**src/rtl/sig_mul_norm.sv**
```systemverilog
// Sequential significand multiplier with normalisation for the float multiply path.
// Shift-add over NSIG+1 cycles, one normalise cycle, then a held result until accepted.
module sig_mul_norm #(
  parameter int NEXP = 8,
  parameter int NSIG = 7
) (
  input  logic                clk,
  input  logic                rst_n,
  input  logic                in_valid,
  output logic                in_ready,
  input  logic [NSIG-1:0]     sigA,
  input  logic [NSIG-1:0]     sigB,
  input  logic                aZero,
  input  logic                bZero,
  output logic                out_valid,
  input  logic                out_ready,
  output logic [2*NSIG+1:0]   pSig,
  output logic                expInc
);

  localparam int PW = 2 * NSIG + 2;
  localparam int CW = $clog2(NSIG + 1);

  localparam logic [1:0] IDLE = 2'd0;
  localparam logic [1:0] MUL  = 2'd1;
  localparam logic [1:0] NORM = 2'd2;
  localparam logic [1:0] DONE = 2'd3;

  // The exponent width only keeps the parameter set uniform with its neighbours.
  if (NEXP < 1) begin : g_bad_nexp
    $error("sig_mul_norm: NEXP must be positive");
  end

  logic [1:0]    state;
  logic [NSIG:0] mcand;
  logic [NSIG:0] mplier;
  logic          zero;
  logic [PW-1:0] acc;
  logic [PW-1:0] addend;
  logic [CW-1:0] cnt;

  // Handshake: a transfer happens on any posedge where valid && ready; the
  // sender holds valid and data until that edge, and ready never depends on valid.
  assign in_ready = (state == IDLE);

  assign addend = {{(NSIG + 1){1'b0}}, mcand} << cnt;

  always_ff @(posedge clk or negedge rst_n) begin
    if (!rst_n) begin
      state     <= IDLE;
      mcand     <= '0;
      mplier    <= '0;
      zero      <= 1'b0;
      acc       <= '0;
      cnt       <= '0;
      pSig      <= '0;
      expInc    <= 1'b0;
      out_valid <= 1'b0;
    end else begin
      case (state)
        IDLE: begin
          if (in_valid) begin
            mcand  <= {1'b1, sigA};
            mplier <= {1'b1, sigB};
            zero   <= aZero | bZero;
            acc    <= '0;
            cnt    <= '0;
            state  <= MUL;
          end
        end
        MUL: begin
          if (mplier[0]) acc <= acc + addend;
          mplier <= mplier >> 1;
          cnt    <= cnt + CW'(1);
          if (cnt == CW'(NSIG)) state <= NORM;
        end
        NORM: begin
          // Product of two values in [1,2) lies in [1,4): at most one left shift.
          if (zero) begin
            pSig   <= '0;
            expInc <= 1'b0;
          end else if (acc[PW-1]) begin
            pSig   <= acc;
            expInc <= 1'b1;
          end else begin
            pSig   <= {acc[PW-2:0], 1'b0};
            expInc <= 1'b0;
          end
          state <= DONE;
        end
        DONE: begin
          if (out_valid && out_ready) begin
            out_valid <= 1'b0;
            state     <= IDLE;
          end else begin
            out_valid <= 1'b1;
          end
        end
        default: state <= IDLE;
      endcase
    end
  end

endmodule

```
**config.mk**
```make
export PLATFORM = ihp-sg13g2
export DESIGN_NAME = sig_mul_norm
export DESIGN_NICKNAME = d
export VERILOG_FILES = /design/src/rtl/sig_mul_norm.sv
export SDC_FILE = /design/constraint.sdc
export NUM_CORES = 1
export LEC_CHECK = 0
export BUFFER_PORTS_ARGS = -buffer_cell sg13g2_buf_4
export CAP_MARGIN = 20
export CELL_PAD_IN_SITES_DETAIL_PLACEMENT = 0
export CELL_PAD_IN_SITES_GLOBAL_PLACEMENT = 1
export CORE_UTILIZATION = 45
export DETAILED_ROUTE_END_ITERATION = 10
export GPL_TIMING_DRIVEN = 0
export PLACE_DENSITY_LB_ADDON = 0.1
export SLEW_MARGIN = 10
export SYNTH_ARGS = -nofsm -noshare
export SYNTH_HDL_FRONTEND = slang
export SYNTH_SLANG_ARGS = --single-unit
```
**constraint.sdc**
```tcl
create_clock -name clk -period 3.1 [get_ports clk]
set_input_delay 0.465 -clock clk [delete_from_list [all_inputs] [get_ports clk]]
set_output_delay 0.465 -clock clk [all_outputs]
set_load 0.005 [all_outputs]
```
# [Yosys cells after proc, flatten, opt, wreduce, memory -nomap -nowiden]
# Index checks and enable logic that the tools add are counted.
[totals] register_bits=56 latch_bits=0 ram_bits=0 romBits=0 inputBits=20 out_inout_bits=19 word_cells=44 mem_count=0
[classes] n_addsub=2 n_mul=0 div=0 magnitude_cmp=0 eq_ne=8 shift=1 mux=16 bitwise=1 reduce_logical=7
[op_table] op="16-bit 2-to-1 mux" count=4
[op_table] op="16-bit one-hot mux with 2 select lines" count=1
[op_table] op="16-bit adder" count=1
[op_table] op="8-bit one-hot mux with 2 select lines" count=1
[op_table] op="8-bit by 3-bit left shift with 16-bit output" count=1
[op_table] op="8-bit 2-to-1 mux" count=1
[op_table] op="2-bit inequality test, second input constant" count=4
[op_table] op="2-bit one-hot mux with 4 select lines" count=1
[op_table] op="2-bit 2-to-1 mux" count=3
[op_table] op="3-bit one-hot mux with 2 select lines" count=1
[op_table] op="3-bit AND reduction" count=2
[op_table] op="2-bit == test, second input constant" count=2
[op_table] op="2-bit AND reduction" count=2
[op_table] op="3-bit by 1-bit adder with 3-bit output, second input constant" count=1
[op_table] op="3-bit == test, second input constant" count=1
[op_table] op="1-bit 2-to-1 mux" count=3
[op_table] op="3-bit 2-to-1 mux" count=1
[op_table] op="2-bit by 1-bit == test with 1-bit output, second input constant" count=1
[op_table] op="2-bit zero test" count=1
[op_table] op="2-bit nonzero test" count=1
[op_table] op="1-bit logical AND" count=1
[op_table] op="1-bit OR" count=1

# [Longest topological paths before layout]
# Gate-level depths: netlist of run 1.
[depth] depth_word=4 mapped_depth=17 depth_no_buf=14

# [Worst setup path after synthesis of run 1]
# Ideal clock, no wire load.
[synth_path] kind="flip-flop to flip-flop" start="reg cnt[0]" end="reg acc[15]" setup_time_ns=0.124 arrival_ns=2.256 t_required_ns=2.976 slack_ns=0.720 stages_incl_launch_ff=17 path_buffers=2 period_less_slack_ns=2.380 path_cell_list="dfrbpq_1 -> buf_16 -> mux2_2 -> mux4_1 -> nand2_2 -> and2_1 -> nand4_1 -> buf_4 -> a221oi_1 -> nand4_1 -> nor2b_1 -> o21ai_1 -> a21oi_2 -> o21ai_1 -> a21oi_1 -> mux2_1 -> or4_1"
[synth_between] elab_chain_cells=4
[synth_rtl] item="from (decl)" line_no="40" rtl="logic [CW-1:0] cnt;"
[synth_rtl] item="from (signal assigned)" line_no="74" rtl="cnt <= cnt + CW'(1);"
[synth_rtl] item="8-bit by 3-bit left shift with 16-bit output" line_no="46" rtl="assign addend = {{(NSIG + 1){1'b0}}, mcand} << cnt;"
[synth_rtl] item="16-bit adder" line_no="72" rtl="if (mplier[0]) acc <= acc + addend;"
[synth_rtl] item="16-bit 2-to-1 mux" line_no="72"
[synth_rtl] item="16-bit one-hot mux with 2 select lines" line_no="60" rtl="case (state)"
[synth_rtl] item="to (signal assigned)" line_no="72"
[synth_rtl] item="to (decl)" line_no="38" rtl="logic [PW-1:0] acc;"
# No other way between the ends. The select of a mux whose other input is x is not followed.
# A chain may end at the register's enable or synchronous reset.

# [Worst setup path after layout of run 1]
# Ends and elaborated chain as after synthesis.

==> results of run 1 <==
[final timing paths]
kind	end	slack, ns	depth (start not counted)
max	acc[15]	0.28	17
min	pSig[6]	0.29	2
max reg2reg	acc[15]	0.28	17
min reg2reg	pSig[6]	0.29	2
max in group asynchronous	acc[4]	1.82	5
min in group asynchronous	pSig[8]	0.72	3
[timing repair]
action                                  CTS  global route
resized for setup                         0             1
endpoints found under the setup margin    0             3
hold buffers                              0             0
setup buffers                             0             1
[sequential cells by signal (all words and copies together), names as in the netlist]
| register | flops |
|---|---|
| acc | 16 |
| cnt | 3 |
| expInc | 1 |
| mcand | 8 |
| mplier | 8 |
| out_valid | 1 |
| pSig | 16 |
| state | 2 |
| zero | 1 |
[cell usage in the layout, fill, tap and decap left out, types with 6 or more instances in the layout]
master           Yosys  final
sg13g2_buf_1        17     46
sg13g2_mux2_2        8      8
sg13g2_a21oi_1      31     31
sg13g2_mux2_1       19     19
sg13g2_xnor2_1      10     10
sg13g2_nor2_1       23     23
sg13g2_o21ai_1      57     57
sg13g2_nand3_1      11     11
sg13g2_nor2b_1      13     13
sg13g2_and2_1       15     15
sg13g2_nand2b_1      8      8
sg13g2_dfrbpq_1     56     56
sg13g2_buf_4         9     55
sg13g2_nand2_1      42     42
sg13g2_inv_1        18     17
sg13g2_a22oi_1      20     20
sg13g2_nand4_1       6      6
[area by class of cell]
| type | instances | area, um^2 | area share |
|---|---|---|---|
| Multi-Input combinational cell | 316 | 3350 | 0.446 |
| Clock buffer | 9 | 131 | 0.0174 |
| Buffer | 30 | 392 | 0.0523 |
| Inverter | 22 | 129 | 0.0172 |
| Sequential cell | 56 | 2740 | 0.366 |
| Timing Repair Buffer | 67 | 757 | 0.101 |
[stage by stage]
| step | instances | util | total power [mW] | hold slack (ns) | instance area (um^2) |
|---|---|---|---|---|---|
| after detailed placement | 490 | 0.521 | 3.22 | 0.279 | 7360 |
| final | 500 | 0.531 | 3.47 | 0.289 | 7500 |
| after global routing | 500 | 0.531 | 3.72 | 0.304 | 7500 |
| after global placement | 461 | 0.506 | 3.14 | 0.275 | 7150 |
| after floorplan | 424 | - | 2.74 | 0.263 | 6610 |
| after CTS | 499 | 0.530 | 3.49 | 0.293 | 7490 |
[kinds of logic (layout without fill, tap and decap cells)]
kind of cell	Yosys count	after routing	synth area share
DFF	56	56	0.415
buffers and inverters	52	128	0.0785
AOI/OAI and AO/OA	120	120	0.179
xor gates and xnor gates	15	15	0.0330
muxes	29	29	0.0879
and+or+nand+nor	152	152	0.207
[critical path, stage by stage, from the launching register on]
cell,delay (ns)
sg13g2_dfrbpq_1,0.22
sg13g2_buf_16,0.10
sg13g2_buf_16,0.07
sg13g2_buf_1,0.17
sg13g2_nand2_1,0.17
sg13g2_o21ai_1,0.23
sg13g2_mux2_1,0.21
sg13g2_a21oi_2,0.11
sg13g2_a221oi_1,0.24
sg13g2_nand4_1,0.13
sg13g2_buf_2,0.12
sg13g2_nor2b_1,0.07
sg13g2_o21ai_1,0.20
sg13g2_nand2_2,0.11
sg13g2_a22oi_1,0.17
sg13g2_nor3_2,0.06
sg13g2_mux2_1,0.12
sg13g2_or4_1,0.20
[per-layer routing]
layer | global-route usage | part of all wire | up-vias
Metal5 | 0 | 0.0033 | -
Metal4 | 0.000375 | 0.037 | 2
Metal3 | 0.120 | 0.46 | 68
Metal2 | 0.189 | 0.50 | 1432
Metal1 | - | - | 1673
[where the power goes]
part	internal [mW]	switching (mW)
combinational	0.818	0.891
clock	0.107	0.156
sequential	1.38	0.120
total	2.30	1.17
==> run_summary.xml, run 1 <==
<?xml version="1.0" encoding="UTF-8"?>
<metrics>
  <group name="run_status">
    <metric name="result_of_the_run" unit="">finished, final reports clean</metric>
  </group>
  <group name="timing">
    <metric name="rsz0062_at_grt" unit="">false</metric>
    <metric name="timing.final.max_slew_violations" unit="">0</metric>
    <metric name="report.final.hold_viol_count" unit="">0</metric>
    <metric name="timing.final.setup_violations" unit="">0</metric>
    <metric name="maxClockFrequency" unit="MHz">355</metric>
    <metric name="timing.final.ws_setup" unit="ns">0.282</metric>
    <metric name="worst-slew-pin-transition" unit="ns">0.472</metric>
    <metric name="fin_crit_sh" unit="">0.909</metric>
    <metric name="timing.setup.tns" unit="ns">0</metric>
    <metric name="fanout_violations" unit="">0</metric>
    <metric name="final_period_minus_worst_setup_slack" unit="ns">2.82</metric>
    <metric name="max_slew_margin" unit="">0.812</metric>
    <metric name="fin_skew" unit="ns">0.00864</metric>
  </group>
  <group name="power_and_ir_drop">
    <metric name="power.density_cell_area" unit="mW/mm^2">463</metric>
    <metric name="worst_ir_drop_vdd" unit="V">0.00683</metric>
    <metric name="p_leak" unit="nW">451</metric>
  </group>
  <group name="routing">
    <metric name="drt_iter0_drc" unit="">129</metric>
    <metric name="metal2_length" unit="um">6390</metric>
    <metric name="num_vias" unit="">3175</metric>
    <metric name="detail_route.drc_violations" unit="">0</metric>
    <metric name="postRouteAntennaNets" unit="">0</metric>
    <metric name="wl_per_cell" unit="um">25.7</metric>
    <metric name="drt_pre_antenna_iters" unit="">4</metric>
    <metric name="routed-wl-metal4" unit="um">481</metric>
    <metric name="routed_wire_length" unit="um">12900</metric>
    <metric name="post_drt_via_cell_ratio" unit="">6.35</metric>
    <metric name="metal3WireLength" unit="um">5940</metric>
  </group>
  <group name="placement">
    <metric name="placement.setup.worst_slack" unit="ns">0.290</metric>
    <metric name="routabilityCongestion" unit="">0.473</metric>
    <metric name="port_buffers" unit="">37</metric>
    <metric name="hpwlAfterDp" unit="um">10200</metric>
  </group>
  <group name="synthesis">
    <metric name="syn-cell-area" unit="mm^2">0.00661</metric>
    <metric name="yosysUniqueCellTypes" unit="">40</metric>
    <metric name="ys_top_cells_by_area" unit="">sg13g2_dfrbpq_1 42%, sg13g2_o21ai_1 7.8%, sg13g2_mux2_1 5.2%</metric>
    <metric name="yosys.cell_count.top_type" unit="">sg13g2_o21ai_1</metric>
    <metric name="synthesis.area_per_instance" unit="um^2">15.6</metric>
    <metric name="ys_seq_elements" unit="">56</metric>
    <metric name="synth_top_area_share" unit="">0.415</metric>
    <metric name="synthesis.nets" unit="">444</metric>
    <metric name="ys_warn_count" unit="">1</metric>
    <metric name="netlist.top_cell.by_area" unit="">sg13g2_dfrbpq_1</metric>
    <metric name="post_synth_inst_count" unit="">424</metric>
    <metric name="yosysSeqAreaShare" unit="">0.415</metric>
    <metric name="synth.top_cells.by_count" unit="">57 x sg13g2_o21ai_1, 56 x sg13g2_dfrbpq_1, 42 x sg13g2_nand2_1</metric>
    <metric name="synth_flop_cell" unit="">sg13g2_dfrbpq_1</metric>
  </group>
  <group name="finish">
    <metric name="layout.nets" unit="">522</metric>
    <metric name="final.fill_count" unit="">832</metric>
    <metric name="drive_gt1_frac" unit="">0.174</metric>
    <metric name="layout-area-overhead-vs-synth" unit="%">13.5</metric>
    <metric name="inserted_diodes" unit="">0</metric>
  </group>
  <group name="grt">
    <metric name="grt_first_pass_wirelength" unit="um">20900</metric>
    <metric name="initial_antenna_violation_count" unit="">0</metric>
    <metric name="global_route_congestion_overflow_total" unit="">0</metric>
    <metric name="grt_max_degree" unit="">9</metric>
    <metric name="globalRouteTotalUtil" unit="">0.0755</metric>
    <metric name="via_count_of_the_first_global_routing_pass" unit="">3254</metric>
  </group>
  <group name="die">
    <metric name="dieHeight" unit="um">156</metric>
    <metric name="design.core.area" unit="mm^2">0.0141</metric>
    <metric name="dieWidth" unit="um">156</metric>
    <metric name="initial_core_util" unit="">0.468</metric>
    <metric name="floorplan.io_pins" unit="">39</metric>
    <metric name="tap-cell-count" unit="">0</metric>
    <metric name="die-area" unit="mm^2">0.0244</metric>
    <metric name="row_count" unit="">31</metric>
  </group>
  <group name="job">
    <metric name="cap_viol_max_count" unit="">0</metric>
  </group>
  <group name="clock_tree">
    <metric name="tritoncts" unit="">done</metric>
    <metric name="cts.reportedPaths.clkPinSlew" unit="ns">0.05</metric>
    <metric name="cts-htree-levels" unit="">3</metric>
    <metric name="clock_latency" unit="ns">0.24</metric>
    <metric name="cts_buffers" unit="">9</metric>
    <metric name="cts.root.buffer_cell" unit="">sg13g2_buf_4</metric>
    <metric name="clock_path_buffers" unit="">2</metric>
    <metric name="clock_tree_sinks" unit="">56</metric>
  </group>
  <group name="worst_hold_path">
    <metric name="hp-class" unit="">reg -&gt; reg</metric>
    <metric name="timing.hold.worst.start" unit="">pSig[6]</metric>
  </group>
  <group name="worst_setup_path">
    <metric name="r2r_start" unit="">cnt[0]</metric>
    <metric name="crit_arrival" unit="ns">2.94</metric>
    <metric name="worstSetupStartpoint" unit="">cnt[0]</metric>
    <metric name="critPathRequiredTime" unit="ns">3.22</metric>
    <metric name="crit_fanout" unit="">8</metric>
    <metric name="crit_type" unit="">reg -&gt; reg</metric>
    <metric name="critPathCaptureType" unit="">register</metric>
    <metric name="worstSetupStartpointType" unit="">register</metric>
  </group>
</metrics>
No activity file was read; power rests on OpenSTA's default activity.
==> inputs of run 2 (changes only) <==
Settings changed: CTS_CLUSTER_SIZE from default to 8, RECOVER_POWER from default to 50.
==> run 2 against run 1 <==
Effect of this change: flip-flop and latch count is the same; register-to-register slack got worse by 0.04 ns; die area stayed put; clock power is essentially flat; critical path type unchanged; largest cell class unchanged.
==> run_summary.xml, run 2 (synthesis results as in run 1) <==
<?xml version="1.0" encoding="UTF-8"?>
<metrics>
  <group name="placement">
    <metric name="dp.cells" unit="">490</metric>
    <metric name="placement.setup.worst_slack" unit="ns">0.290</metric>
    <metric name="routabilityCongestion" unit="">0.473</metric>
    <metric name="hpwlAfterDp" unit="um">10200</metric>
    <metric name="port_buffers" unit="">37</metric>
  </group>
  <group name="timing">
    <metric name="final_period_minus_worst_setup_slack" unit="ns">2.85</metric>
    <metric name="fanout_violations" unit="">0</metric>
    <metric name="timing.final.setup_violations" unit="">0</metric>
    <metric name="max_slew_margin" unit="">0.822</metric>
    <metric name="timing.setup.tns" unit="ns">0</metric>
    <metric name="maxClockFrequency" unit="MHz">350</metric>
    <metric name="worst-slew-pin-transition" unit="ns">0.447</metric>
    <metric name="report.final.hold_viol_count" unit="">0</metric>
    <metric name="fin_worst_hold_slack" unit="ns">0.281</metric>
    <metric name="fin_crit_sh" unit="">0.920</metric>
    <metric name="timing.final.ws_setup" unit="ns">0.247</metric>
    <metric name="rsz0062_at_grt" unit="">false</metric>
    <metric name="timing.final.max_slew_violations" unit="">0</metric>
    <metric name="fin_skew" unit="ns">0.00857</metric>
  </group>
  <group name="clock_tree">
    <metric name="tritoncts" unit="">done</metric>
    <metric name="clock_latency" unit="ns">0.24</metric>
    <metric name="cts_buffers" unit="">9</metric>
    <metric name="clock_path_buffers" unit="">2</metric>
    <metric name="clock_tree_sinks" unit="">56</metric>
    <metric name="cts_hold_buffers" unit="">0</metric>
    <metric name="cts.root.buffer_cell" unit="">sg13g2_buf_4</metric>
    <metric name="cts.reportedPaths.clkPinSlew" unit="ns">0.05</metric>
    <metric name="cts-htree-levels" unit="">3</metric>
  </group>
  <group name="job">
    <metric name="cap_viol_max_count" unit="">0</metric>
  </group>
  <group name="worst_hold_path">
    <metric name="timing.hold.worst.start" unit="">pSig[6]</metric>
    <metric name="hp-class" unit="">reg -&gt; reg</metric>
  </group>
  <group name="finish">
    <metric name="reg_top3" unit="">acc: 16 flops, pSig: 16 flops</metric>
    <metric name="drive_gt1_frac" unit="">0.134</metric>
    <metric name="most-common-layout-cells" unit="">57 x sg13g2_o21ai_1, 56 x sg13g2_dfrbpq_1, 47 x sg13g2_buf_1</metric>
    <metric name="inserted_diodes" unit="">0</metric>
    <metric name="layout-area-overhead-vs-synth" unit="%">13.3</metric>
    <metric name="layout.nets" unit="">522</metric>
    <metric name="leading_cell_type_in_the_layout_fill_and_taps_excluded" unit="">sg13g2_o21ai_1</metric>
    <metric name="fin_cells" unit="">500</metric>
    <metric name="final.fill_count" unit="">833</metric>
  </group>
  <group name="grt">
    <metric name="globalRouteTotalUtil" unit="">0.0755</metric>
    <metric name="grt_first_pass_wirelength" unit="um">20900</metric>
    <metric name="global_route_congestion_overflow_total" unit="">0</metric>
    <metric name="via_count_of_the_first_global_routing_pass" unit="">3254</metric>
    <metric name="grt_max_degree" unit="">9</metric>
    <metric name="initial_antenna_violation_count" unit="">0</metric>
  </group>
  <group name="power_and_ir_drop">
    <metric name="sequentialPowerShare" unit="">0.432</metric>
    <metric name="power.net_switching" unit="mW">1.16</metric>
    <metric name="worst_ir_drop_vdd" unit="V">0.00368</metric>
    <metric name="power.share.clock" unit="">0.077</metric>
    <metric name="p_leak" unit="nW">447</metric>
    <metric name="proportion_of_power_drawn_by_combinational_gates" unit="">0.491</metric>
    <metric name="internal_power" unit="mW">2.29</metric>
    <metric name="fin_total_pwr" unit="mW">3.45</metric>
    <metric name="power.density_cell_area" unit="mW/mm^2">460</metric>
    <metric name="power.switching_fraction" unit="">0.336</metric>
  </group>
  <group name="worst_setup_path">
    <metric name="critPathCaptureType" unit="">register</metric>
    <metric name="r2r_start" unit="">cnt[0]</metric>
    <metric name="crit_fanout" unit="">8</metric>
    <metric name="timing.critical_path.cells" unit="">buf_16 &gt; buf_16 &gt; buf_1 &gt; nand2_1 &gt; o21ai_1 &gt; mux2_1 &gt; a21oi_2 &gt; a221oi_1 &gt; nand4_1 &gt; buf_2 &gt; nor2b_1 &gt; o21ai_1 &gt; nand2_2 &gt; a22oi_1 &gt; nor3_2 &gt; mux2_1 &gt; or4_1</metric>
    <metric name="worst_path_cell_with_the_longest_stage_delay" unit="">sg13g2_a221oi_1</metric>
    <metric name="slowest_delay" unit="ns">0.24</metric>
    <metric name="crit_type" unit="">reg -&gt; reg</metric>
    <metric name="worstSetupStartpoint" unit="">cnt[0]</metric>
    <metric name="worstSetupStartpointType" unit="">register</metric>
    <metric name="crit_arrival" unit="ns">2.98</metric>
    <metric name="critPathRequiredTime" unit="ns">3.22</metric>
  </group>
  <group name="routing">
    <metric name="num_vias" unit="">3170</metric>
    <metric name="detail_route.drc_violations" unit="">0</metric>
    <metric name="post_drt_via_cell_ratio" unit="">6.34</metric>
    <metric name="drt_iter0_drc" unit="">130</metric>
    <metric name="postRouteAntennaNets" unit="">0</metric>
    <metric name="drt_pre_antenna_iters" unit="">4</metric>
    <metric name="wl_per_cell" unit="um">25.7</metric>
    <metric name="routed_wire_length" unit="um">12800</metric>
  </group>
  <group name="die">
    <metric name="dieHeight" unit="um">156</metric>
    <metric name="floorplan.io_pins" unit="">39</metric>
    <metric name="initial_core_util" unit="">0.468</metric>
    <metric name="tap-cell-count" unit="">0</metric>
    <metric name="dieWidth" unit="um">156</metric>
    <metric name="die-area" unit="mm^2">0.0244</metric>
    <metric name="design.core.area" unit="mm^2">0.0141</metric>
    <metric name="row_count" unit="">31</metric>
  </group>
  <group name="run_status">
    <metric name="result_of_the_run" unit="">finished, final reports clean</metric>
  </group>
</metrics>
run 2: what timing repair did:
item	4_1_cts	5_1_grt
resized for setup	0	1
setup endpoints to repair	0	3
setup buffers	0	1
run 2: layer usage:
| metal | wire (um) | vias to the layer above | part of all wire | track usage |
|---|---|---|---|---|
| Metal5 | 0 | - | 0 | 0 |
| Metal4 | 286 | 2 | 0.022 | 0.000375 |
| Metal3 | 5870 | 53 | 0.46 | 0.120 |
| Metal2 | 6690 | 1440 | 0.52 | 0.189 |
| Metal1 | - | 1675 | - | - |
run 2: power by group through the flow:
stage          clock (mW)  sequential [mW]  combinational, mW
6_report            0.265             1.49               1.69
5_1_grt             0.300             1.52               1.88
4_1_cts             0.273             1.50               1.71
3_5_place_dp            0             1.52               1.70
3_3_place_gp            0             1.51               1.63
2_1_floorplan           0             1.49               1.25
run 2: layout make-up:
| type | instances | area, um^2 | area share |
|---|---|---|---|
| sequential | 56 | 2740 | 0.366 |
| buffer | 30 | 385 | 0.0514 |
| timing repair buffer | 67 | 757 | 0.101 |
| clock buffer | 9 | 131 | 0.0174 |
| multi-input combinational | 316 | 3350 | 0.447 |
| inverter | 22 | 129 | 0.0172 |
run 2: per-stage QoR:
step | util | cell area [um^2]
2_1_floorplan | - | 6610
3_3_place_gp | 0.506 | 7150
3_5_place_dp | 0.521 | 7360
4_1_cts | 0.530 | 7490
5_1_grt | 0.531 | 7490
6_report | 0.531 | 7490
run 2: critical path: cells and delay by family, from the launching register on:
| kind | cells | cell delay (ns) |
|---|---|---|
| buffers and inverters | 4 | 0.47 |
| and+or+nand+nor | 6 | 0.75 |
| muxes | 2 | 0.33 |
| DFF | 1 | 0.22 |
| AOI/OAI and AO/OA | 5 | 0.97 |
run 2: path summary, 6_finish.rpt:
| path | end | slack (ns) | cells past startpoint |
|---|---|---|---|
| hold reg to reg | pSig[6] | 0.28 | 2 |
| hold / removal | pSig[6] | 0.28 | 2 |
| setup reg to reg | acc[15] | 0.25 | 17 |
| min in group asynchronous | pSig[8] | 0.83 | 3 |
| setup / recovery | acc[15] | 0.25 | 17 |
| max in group asynchronous | acc[3] | 1.72 | 5 |
==> inputs of run 3 (changes only) <==
Settings changed: CORE_UTILIZATION 45 to 43, PLACE_DENSITY from default to 0.83, PLACE_DENSITY_LB_ADDON 0.1 to default.
Clock period 3.1 ns to 2.6 ns, I/O delays scaled along.
==> run 3 against run 2 <==
Effect of this change: the run now ends with negative setup slack unresolved; combinational power increased by 25%; flip-flop and latch count unchanged; sequential share of layout area decreased by 0.86 points; clock power increased by 16%; count of clock-buffer cells in the layout unchanged; cell count increased by 3.6%.
==> run_summary.xml, run 3 (synthesis results as in run 1) <==
<?xml version="1.0" encoding="UTF-8"?>
<metrics>
  <group name="clock_tree">
    <metric name="cts_buffers" unit="">9</metric>
    <metric name="clock_tree_sinks" unit="">56</metric>
    <metric name="cts-htree-levels" unit="">3</metric>
    <metric name="cts.root.buffer_cell" unit="">sg13g2_buf_4</metric>
    <metric name="clock_path_buffers" unit="">2</metric>
    <metric name="cts_hold_buffers" unit="">0</metric>
    <metric name="tritoncts" unit="">done</metric>
    <metric name="cts.reportedPaths.clkPinSlew" unit="ns">0.05</metric>
    <metric name="clock_latency" unit="ns">0.24</metric>
  </group>
  <group name="run_status">
    <metric name="result_of_the_run" unit="">finished, violations left</metric>
    <metric name="failed_checks" unit="">negative setup slack</metric>
  </group>
  <group name="worst_setup_path">
    <metric name="timing.critical_path.cells" unit="">buf_16 &gt; buf_2 &gt; mux2_2 &gt; mux4_1 &gt; nand2_2 &gt; and2_1 &gt; nand4_1 &gt; buf_4 &gt; buf_1 &gt; buf_2 &gt; nand3_1 &gt; nand4_1 &gt; nor2b_2 &gt; o21ai_1 &gt; a21oi_2 &gt; o21ai_1 &gt; a21oi_1 &gt; mux2_1 &gt; or4_1</metric>
    <metric name="crit_fanout" unit="">7</metric>
    <metric name="crit_arrival" unit="ns">2.76</metric>
    <metric name="critPathCaptureType" unit="">register</metric>
    <metric name="worstSetupStartpointType" unit="">register</metric>
    <metric name="worst_path_cell_with_the_longest_stage_delay" unit="">sg13g2_mux4_1</metric>
    <metric name="r2r_setup_slack" unit="ns">-0.05</metric>
    <metric name="critPathRequiredTime" unit="ns">2.72</metric>
    <metric name="timing.critical_path.buf_inv" unit="">5</metric>
    <metric name="crit_type" unit="">reg -&gt; reg</metric>
    <metric name="slowest_delay" unit="ns">0.23</metric>
    <metric name="critPathTopFamily" unit="">simple AND/OR/NAND/NOR gates</metric>
  </group>
  <group name="die">
    <metric name="tap-cell-count" unit="">0</metric>
    <metric name="floorplan.io_pins" unit="">39</metric>
    <metric name="initial_core_util" unit="">0.443</metric>
    <metric name="row_count" unit="">32</metric>
    <metric name="design.core.area" unit="mm^2">0.0149</metric>
    <metric name="die-area" unit="mm^2">0.0253</metric>
    <metric name="dieHeight" unit="um">159</metric>
    <metric name="dieWidth" unit="um">159</metric>
  </group>
  <group name="timing">
    <metric name="report.final.hold_viol_count" unit="">0</metric>
    <metric name="timing.setup.tns" unit="ns">-0.0790</metric>
    <metric name="fin_crit_sh" unit="">1.02</metric>
    <metric name="fin_skew" unit="ns">0.0135</metric>
    <metric name="rsz0062_at_grt" unit="">true</metric>
    <metric name="timing.final.max_slew_violations" unit="">0</metric>
    <metric name="timing.final.setup_violations" unit="">3</metric>
    <metric name="max_slew_margin" unit="">0.830</metric>
    <metric name="fanout_violations" unit="">0</metric>
    <metric name="maxClockFrequency" unit="MHz">378</metric>
    <metric name="timing.final.ws_setup" unit="ns">-0.0456</metric>
    <metric name="worst-slew-pin-transition" unit="ns">0.427</metric>
    <metric name="final_period_minus_worst_setup_slack" unit="ns">2.65</metric>
  </group>
  <group name="finish">
    <metric name="leading_cell_type_in_the_layout_fill_and_taps_excluded" unit="">sg13g2_buf_1</metric>
    <metric name="final_core_util" unit="">0.514</metric>
    <metric name="inserted_diodes" unit="">0</metric>
    <metric name="layout-area-overhead-vs-synth" unit="%">16.1</metric>
    <metric name="drive_gt1_frac" unit="">0.158</metric>
    <metric name="reg_top3" unit="">acc: 16 flops, pSig: 16 flops</metric>
    <metric name="layout.nets" unit="">540</metric>
    <metric name="postLayoutCellArea" unit="mm^2">0.00767</metric>
    <metric name="most-common-layout-cells" unit="">58 x sg13g2_buf_1, 57 x sg13g2_o21ai_1, 55 x sg13g2_dfrbpq_1</metric>
  </group>
  <group name="routing">
    <metric name="wl_per_cell" unit="um">24.4</metric>
    <metric name="postRouteAntennaNets" unit="">0</metric>
    <metric name="drt_pre_antenna_iters" unit="">4</metric>
    <metric name="num_vias" unit="">3223</metric>
    <metric name="detail_route.drc_violations" unit="">0</metric>
    <metric name="drt_iter0_drc" unit="">188</metric>
    <metric name="post_drt_via_cell_ratio" unit="">6.22</metric>
    <metric name="routed_wire_length" unit="um">12600</metric>
  </group>
  <group name="job">
    <metric name="cap_viol_max_count" unit="">0</metric>
  </group>
  <group name="power_and_ir_drop">
    <metric name="power.density_cell_area" unit="mW/mm^2">547</metric>
    <metric name="worst_ir_drop_vdd" unit="V">0.0110</metric>
    <metric name="p_leak" unit="nW">499</metric>
  </group>
  <group name="placement">
    <metric name="hpwlAfterDp" unit="um">9880</metric>
    <metric name="port_buffers" unit="">37</metric>
    <metric name="placement.setup.worst_slack" unit="ns">-0.175</metric>
    <metric name="placement.cell_area" unit="mm^2">0.00736</metric>
    <metric name="routabilityCongestion" unit="">0.492</metric>
  </group>
  <group name="worst_hold_path">
    <metric name="hp-class" unit="">reg -&gt; reg</metric>
  </group>
  <group name="grt">
    <metric name="initial_antenna_violation_count" unit="">0</metric>
    <metric name="via_count_of_the_first_global_routing_pass" unit="">3301</metric>
    <metric name="grt_max_degree" unit="">9</metric>
    <metric name="global_route_congestion_overflow_total" unit="">0</metric>
    <metric name="grt_first_pass_wirelength" unit="um">20200</metric>
    <metric name="globalRouteTotalUtil" unit="">0.0681</metric>
  </group>
</metrics>
## run 3: timing repair
item                                    CTS  global route
gates resized for setup                   6             5
pin swaps                                 8            17
setup buffers                             6            13
endpoints found under the setup margin    3             4
## run 3: report_power, final
group	switching [mW]	total (mW)	internal [mW]
registers	0.137	1.78	1.64
clock network	0.179	0.308	0.128
logic	1.07	2.11	1.03
## run 3: final timing paths
path | startpoint | endpoint | cells after the start
min in group asynchronous | rst_n | acc[2] | 2
worst min register to register | pSig[5] | pSig[5] | 2
max in group asynchronous | rst_n | pSig[6] | 4
worst max register to register | cnt[0] | acc[15] | 19
worst max-delay path | cnt[0] | acc[15] | 19
worst min-delay path | pSig[5] | pSig[5] | 2
## run 3: routing by layer
metal,vias up,GRT usage,routed length [um]
Metal1,1716,-,-
Metal5,-,0,0
Metal4,0,0.00160,371
Metal2,1444,0.163,6410
Metal3,63,0.113,5830
## run 3: layout make-up
type                       instances  area, um^2
fill                             860        7250
clock buffer                       9         131
timing repair buffer              85         929
inverter                          22         129
multi-input combinational        316        3350
buffer                            30         392
sequential                        56        2750
## run 3: worst register-to-register path: cells and delay by family, from the launching register on
family	cells	stage delay (ns)
buffers and inverters	5	0.43
AND/OR/NAND/NOR	7	0.82
multiplexers	3	0.58
flip-flops	1	0.21
AO/OA/AOI/OAI	4	0.51
## run 3: through the flow
step,hold slack (ns),cells,total power [mW]
6_report,0.280,518,4.20
5_1_grt,0.293,518,4.49
2_1_floorplan,0.263,424,3.27
3_3_place_gp,0.276,461,3.73
3_5_place_dp,0.279,490,3.82
4_1_cts,0.292,505,4.15
